`config.mk`:
```
export PLATFORM = asap7
export DESIGN_NAME = load_store_unit
export DESIGN_NICKNAME = d
export VERILOG_FILES = /design/src/rtl/lsu_pkg.sv /design/src/rtl/lsu_align.sv /design/src/rtl/load_store_unit.sv
export SDC_FILE = /design/constraint.sdc
export NUM_CORES = 1
export LEC_CHECK = 0
export BUFFER_PORTS_ARGS = -buffer_cell BUFx4_ASAP7_75t_R
export CORE_MARGIN = 1
export CORE_UTILIZATION = 53
export CORNER = TC
export CTS_BUF_LIST = BUFx8_ASAP7_75t_R
export CTS_CLUSTER_DIAMETER = 10
export CTS_CLUSTER_SIZE = 14
export DETAILED_ROUTE_END_ITERATION = 10
export GPL_TIMING_DRIVEN = 0
export HOLD_SLACK_MARGIN = 2.0
export PLACE_DENSITY_LB_ADDON = 0.15
export SETUP_SLACK_MARGIN = 40.0
export SYNTH_ARGS = -nofsm -noshare
export SYNTH_HDL_FRONTEND = slang
export SYNTH_SLANG_ARGS = --single-unit
export TNS_END_PERCENT = 50
```
`constraint.sdc`:
```
# times in ps, capacitances in fF
create_clock -name clk -period 310 [get_ports clk]
set_input_delay 31 -clock clk [delete_from_list [all_inputs] [get_ports clk]]
set_output_delay 31 -clock clk [all_outputs]
set_load 1 [all_outputs]
```
`src/rtl/lsu_pkg.sv`:
```
// Shared size encodings, FSM state enum and alignment helper for the load/store unit.
// LSU_MISALIGN_TRAP_EN adds the FAULT state used for misaligned-access traps.
package lsu_pkg;

  localparam logic [1:0] SZ_BYTE = 2'b00;
  localparam logic [1:0] SZ_HALF = 2'b01;
  localparam logic [1:0] SZ_WORD = 2'b10;
  localparam logic [1:0] SZ_ILL  = 2'b11;

`ifdef LSU_MISALIGN_TRAP_EN
  typedef enum logic [2:0] {IDLE, READ, CAPTURE, WRITE, FAULT} lsu_state_e;
`else
  typedef enum logic [2:0] {IDLE, READ, CAPTURE, WRITE} lsu_state_e;
`endif

  function automatic logic misaligned(input logic [1:0] size, input logic [1:0] lo);
    case (size)
      SZ_BYTE: return 1'b0;
      SZ_HALF: return lo[0];
      SZ_WORD: return lo != 2'b00;
      default: return 1'b1;
    endcase
  endfunction

endpackage

```
`src/rtl/lsu_align.sv`:
```
// Little-endian lane extraction with zero/sign extension for loads, and
// byte/halfword merge of store data into a read word for read-modify-write.
module lsu_align
  import lsu_pkg::*;
#(
  parameter int WIDTH = 32
) (
  input  logic [1:0]       size_i,
  input  logic             uns_i,
  input  logic [1:0]       lane_i,
  input  logic [WIDTH-1:0] rdata_i,
  input  logic [WIDTH-1:0] wdata_i,
  output logic [WIDTH-1:0] ldata_o,
  output logic [WIDTH-1:0] mdata_o
);

  logic [4:0]       shamt;
  logic [WIDTH-1:0] sh;
  logic [WIDTH-1:0] mask;

  // Addresses are already aligned to the size, so one byte-granular shift serves all sizes.
  assign shamt = {lane_i, 3'b000};
  assign sh    = rdata_i >> shamt;

  always_comb begin
    ldata_o = sh;
    mask    = '1;
    case (size_i)
      SZ_BYTE: begin
        ldata_o = uns_i ? WIDTH'(sh[7:0]) : {{(WIDTH-8){sh[7]}}, sh[7:0]};
        mask    = WIDTH'(8'hFF) << shamt;
      end
      SZ_HALF: begin
        ldata_o = uns_i ? WIDTH'(sh[15:0]) : {{(WIDTH-16){sh[15]}}, sh[15:0]};
        mask    = WIDTH'(16'hFFFF) << shamt;
      end
      default: ;
    endcase
  end

  assign mdata_o = (rdata_i & ~mask) | ((wdata_i << shamt) & mask);

endmodule

```
`src/rtl/load_store_unit.sv`:
```
// Load/store unit bridging core requests to a single-port word BRAM with 1-cycle read latency.
// Define LSU_MISALIGN_TRAP_EN to trap misaligned accesses; otherwise they are force-aligned.
module load_store_unit
  import lsu_pkg::*;
#(
  parameter int WIDTH = 32
) (
  input  logic             clk,
  input  logic             rst,
  input  logic             req_valid,
  output logic             req_ready,
  input  logic             req_we,
  input  logic [1:0]       req_size,
  input  logic             req_unsigned,
  input  logic [WIDTH-1:0] req_addr,
  input  logic [WIDTH-1:0] req_wdata,
  output logic             resp_valid,
  output logic [WIDTH-1:0] resp_rdata,
  output logic             resp_misaligned,
  output logic [WIDTH-1:0] mem_addr,
  output logic [WIDTH-1:0] mem_wdata,
  output logic             mem_we,
  input  logic [WIDTH-1:0] mem_rdata
);

  lsu_state_e       state_q, state_d;
  logic             we_q, uns_q;
  logic [1:0]       size_q;
  logic [WIDTH-1:0] addr_q, word_q, word_d;
  logic [1:0]       size_eff;
  logic [WIDTH-1:0] addr_eff, ld_data, st_word;
  logic             accept, load_done;

  assign accept = req_valid && req_ready;

`ifdef LSU_MISALIGN_TRAP_EN
  assign size_eff = req_size;
  assign addr_eff = req_addr;
`else
  always_comb begin
    size_eff = (req_size == SZ_ILL) ? SZ_WORD : req_size;
    addr_eff = req_addr;
    case (size_eff)
      SZ_HALF: addr_eff[0]   = 1'b0;
      SZ_WORD: addr_eff[1:0] = 2'b00;
      default: ;
    endcase
  end
`endif

  always_ff @(posedge clk or posedge rst) begin
    if (rst) begin
      state_q <= IDLE;
      we_q    <= 1'b0;
      uns_q   <= 1'b0;
      size_q  <= SZ_BYTE;
      addr_q  <= '0;
      word_q  <= '0;
    end else begin
      state_q <= state_d;
      word_q  <= word_d;
      if (accept) begin
        we_q   <= req_we;
        uns_q  <= req_unsigned;
        size_q <= size_eff;
        addr_q <= addr_eff;
      end
    end
  end

  // word_q carries the store data until CAPTURE, then the merged word for WRITE.
  always_comb begin
    word_d = word_q;
    if (accept)
      word_d = req_wdata;
    else if (state_q == CAPTURE && we_q)
      word_d = st_word;
  end

  always_comb begin
    state_d = state_q;
    case (state_q)
      IDLE: begin
        if (req_valid) begin
`ifdef LSU_MISALIGN_TRAP_EN
          if (misaligned(req_size, req_addr[1:0]))
            state_d = FAULT;
          else
`endif
          if (req_we && size_eff == SZ_WORD)
            state_d = WRITE;
          else
            state_d = READ;
        end
      end
      READ:    state_d = CAPTURE;
      CAPTURE: state_d = we_q ? WRITE : IDLE;
      WRITE:   state_d = IDLE;
`ifdef LSU_MISALIGN_TRAP_EN
      FAULT:   state_d = IDLE;
`endif
      default: state_d = IDLE;
    endcase
  end

  lsu_align #(.WIDTH(WIDTH)) u_align (
    .size_i  (size_q),
    .uns_i   (uns_q),
    .lane_i  (addr_q[1:0]),
    .rdata_i (mem_rdata),
    .wdata_i (word_q),
    .ldata_o (ld_data),
    .mdata_o (st_word)
  );

  assign load_done  = (state_q == CAPTURE) && !we_q;
  assign req_ready  = (state_q == IDLE);
  assign mem_we     = (state_q == WRITE);
  assign mem_addr   = addr_q >> 2;
  assign mem_wdata  = word_q;
  assign resp_rdata = load_done ? ld_data : '0;

`ifdef LSU_MISALIGN_TRAP_EN
  assign resp_valid      = load_done || (state_q == WRITE) || (state_q == FAULT);
  assign resp_misaligned = (state_q == FAULT);
`else
  assign resp_valid      = load_done || (state_q == WRITE);
  assign resp_misaligned = 1'b0;
`endif

endmodule

```
==> impl_metrics.tcl <==
set metrics [dict create \
    outcome "complete, but fails checks" \
    violations "negative setup slack" \
    overflow 0 \
    grt_pass1_vias 6732 \
    max_freq_mhz 2650 \
    drv_cap 0 \
    cts_tree "built" \
    clk_latency_ps 54 \
    clkSlewWorstSetupHoldPaths_ps 18 \
    wl_per_cell_um 2.25 \
    max-vdd-ir-drop_uv 8170 \
    synth-simple-area-share 0.186 \
    worstPathRequired_ps 279 \
    report.final.setup_viol 48 \
    dieArea_um2 193 \
    p_leak_nw 104 \
    wl_mm 2.29 \
    place_hpwl_mm 1.75 \
    synth_area_leaders "DFFASRHQNx1 (35%), OA21x2 (9.1%), AO21x1 (7.7%)" \
    synth.distinct_cells 30 \
    ff2ff_path_depth 11 \
    syn_inst 602 \
    cp_common_cell "BUFx6f" \
    setup_ws_ps -67.0 \
    crit_path_start_kind "flop" \
    synth_compound_area_frac 0.334 \
    place_area_um2 101 \
    crit_chain "BUFx6f > AND2x4 > AO211x2 > OA211x2 > BUFx6f > AO21x2 > BUFx6f > OA21x2 > BUFx6f" \
    whs_ps 5.45 \
    hold_depth 2 \
    rr_endpoint "mem_wdata[16]$_DFFE_PP0P_" \
    clockRootBuffer "BUFx8" \
    avgViaCountPerCell 7.06 \
    synth_seq_area_share 0.355 \
    core-area_um2 137 \
    gr-usage-all-layers 0.141 \
    crit_type "flop to output pin" \
    dr.pass1.iters 4 \
    grt_pass1_wl_mm 3.44 \
    io_pins 203 \
    drive_above_1_share 0.575 \
    layout.nets 1027 \
    maxSlewViolCount 0 \
    r2r_start "addr_q[0]$_DFFE_PP0P_" \
    syn_area_um2 74.8 \
    finalHoldViolCount 0 \
    cts.sinks 70 \
    synth_top_area_frac 0.355 \
    yosysTopAreaCell "DFFASRHQNx1" \
    cellPowerDensity_nw_per_um2 23700 \
    syn_to_final_growth_pct 48.1 \
    min-delay-start "req_addr[20]" \
    finalCriticalPeriod_ps 377 \
    max_stage_delay_ps 61 \
    portBuffers 199 \
    synth_comb_area_leader "compound AO/OA/AOI/OAI gates" \
    finClkSkew_ps 3.17 \
    ys_seq_elements 70 \
    yosysWarnings 1 \
    slowest_stage "DFFASRHQNx1" \
    rows 43 \
    drc 0 \
    crit_fanout 6 \
    synthAdderAreaFrac 0 \
    reg2reg_slack_ps -20 \
    synth-xor-area-share 0 \
    htree_num_levels 3 \
    die_w_um 13.9 \
    num_vias 7165 \
    start_util 0.545 \
    drtIter0Drc 179 \
    clockBufferDepth 2 \
    numCtsBuffers 9 \
    end_kind "output pin" \
    fin_cells 1015 \
    final_area_um2 111 \
    grt_max_degree 32 \
    die_h_um 13.9 \
    rsz0062_at_grt "yes" \
    ant_nets 0 \
    fin_crit_sh 1.22 \
    gp_congestion 0.614 \
    antenna-diode-count 0 \
    tns_ps -1950 \
    place_inst 960 \
    min_path_type "input port to flop" \
    syn_area_per_cell_um2 0.124 \
    worst_pin_slew_ps 83.4 \
    relSlewSlack 0.739 \
    cp_data_arrival_time_ps 346 \
    holdPathEnd "addr_q[20]$_DFFE_PP0P_" \
]
==> where the power goes <==
group,internal [mW],switching (mW)
Clock,0.110,0.113
Combinational,1.07,0.768
Sequential,0.475,0.0949
==> area by class of cell <==
cell class	instances	area, um^2
Clock inverter	7	0.612
Tie cell	73	3.19
Fill cell	653	26.4
Timing Repair Buffer	240	26.3
Buffer	77	7.49
Tap cell	86	2.51
Sequential cell	70	26.5
Multi-Input combinational cell	383	39.4
Clock buffer	9	1.57
Inverter	70	3.18
==> cell usage after synthesis <==
master	instances
AND2x2	44
AND2x4	1
AND3x1	22
AO211x2	1
AO21x1	66
AO21x2	1
AO221x1	16
AO222x2	8
AO22x1	8
AOI211x1	1
AOI21x1	10
AOI22x1	8
BUFx2	68
BUFx3	1
BUFx4f	1
BUFx6f	7
DFFASRHQNx1	70
INVx1	68
INVx3	2
NAND2x1	15
NOR2x1	28
OA211x2	18
OA21x2	67
OA22x2	8
OAI21x1	13
OR2x2	46
OR3x1	1
OR4x1	1
TIEHIx1	1
TIELOx1	1
==> worst max-delay path by stage <==
stage	from	endpoint	slack (ps)	depth (start not counted)
detailed placement	addr_q[1]$_DFFE_PP0P_	resp_rdata[26]	-22	9
floorplan	addr_q[1]$_DFFE_PP0P_	resp_rdata[21]	18	8
finish	addr_q[1]$_DFFE_PP0P_	resp_rdata[30]	-67	9
CTS	addr_q[1]$_DFFE_PP0P_	resp_rdata[26]	-62	9
global placement	addr_q[1]$_DFFE_PP0P_	resp_rdata[28]	-18	9
global route	addr_q[1]$_DFFE_PP0P_	resp_rdata[30]	-72	9
==> registers in the layout, indices dropped and copies added, names as in the netlist <==
register,flops
addr_q,32
mem_wdata,32
size_q,2
state_q,2
uns_q,1
we_q,1
==> layer usage <==
layer	wire length, um	vias to the layer above	track usage
M7	0	-	0
M5	150	0	0.0550
M2	706	3665	0.305
M3	1070	747	0.281
M6	0	0	0
M4	362	172	0.0527
M1	-	2581	-
==> worst max-delay path, delay by kind of cell (launching register included) <==
kind                   cells  cell delay [ps]
AO/OA/AOI/OAI              4              122
buffers and inverters      4               86
flip-flops                 1               61
AND/OR/NAND/NOR            1               19
==> logic make-up (layout without fill, tap and decap cells) <==
logic type             after synthesis  count (layout)
other                                2              73
DFF                                 70              70
and+or+nand+nor                    158             158
AOI/OAI and AO/OA                  225             225
buffers and inverters              147             403
==> repair_timing <==
action / in CTS / in global routing
setup buffers: 28 / 4
pin swaps: 10 / 14
setup endpoints to repair: 83 / 95
hold buffers: 1 / 0
hold endpoints to repair: 13 / 0
gates resized for setup: 82 / 34
cloned: 4 / 2
==> cell usage in the layout (no fill, tap or decap), types with 13 or more instances in the layout <==
cell         netlist  routed
BUFx4              0     174
DFFASRHQNx1       70      70
TIEHIx1            1      70
INVx1             68      67
OA21x2            67      67
AO21x1            66      66
BUFx2             68      52
BUFx6f             7      46
OR2x2             46      46
AND2x2            44      40
BUFx3              1      33
NOR2x1            28      27
AND3x1            22      21
OA211x2           18      18
AO221x1           16      16
OAI21x1           13      13
NAND2x1           15      13
==> per-stage QoR <==
stage | power [mW] | util | setup slack, ps
2_1_floorplan | 1.76 | - | 17.7
3_3_place_gp | 2.16 | 0.734 | -18.4
3_5_place_dp | 2.19 | 0.739 | -21.9
4_1_cts | 2.57 | 0.797 | -62.1
5_1_grt | 2.71 | 0.807 | -71.8
6_report | 2.63 | 0.807 | -67.0
Power figures use the tool's default switching activity.
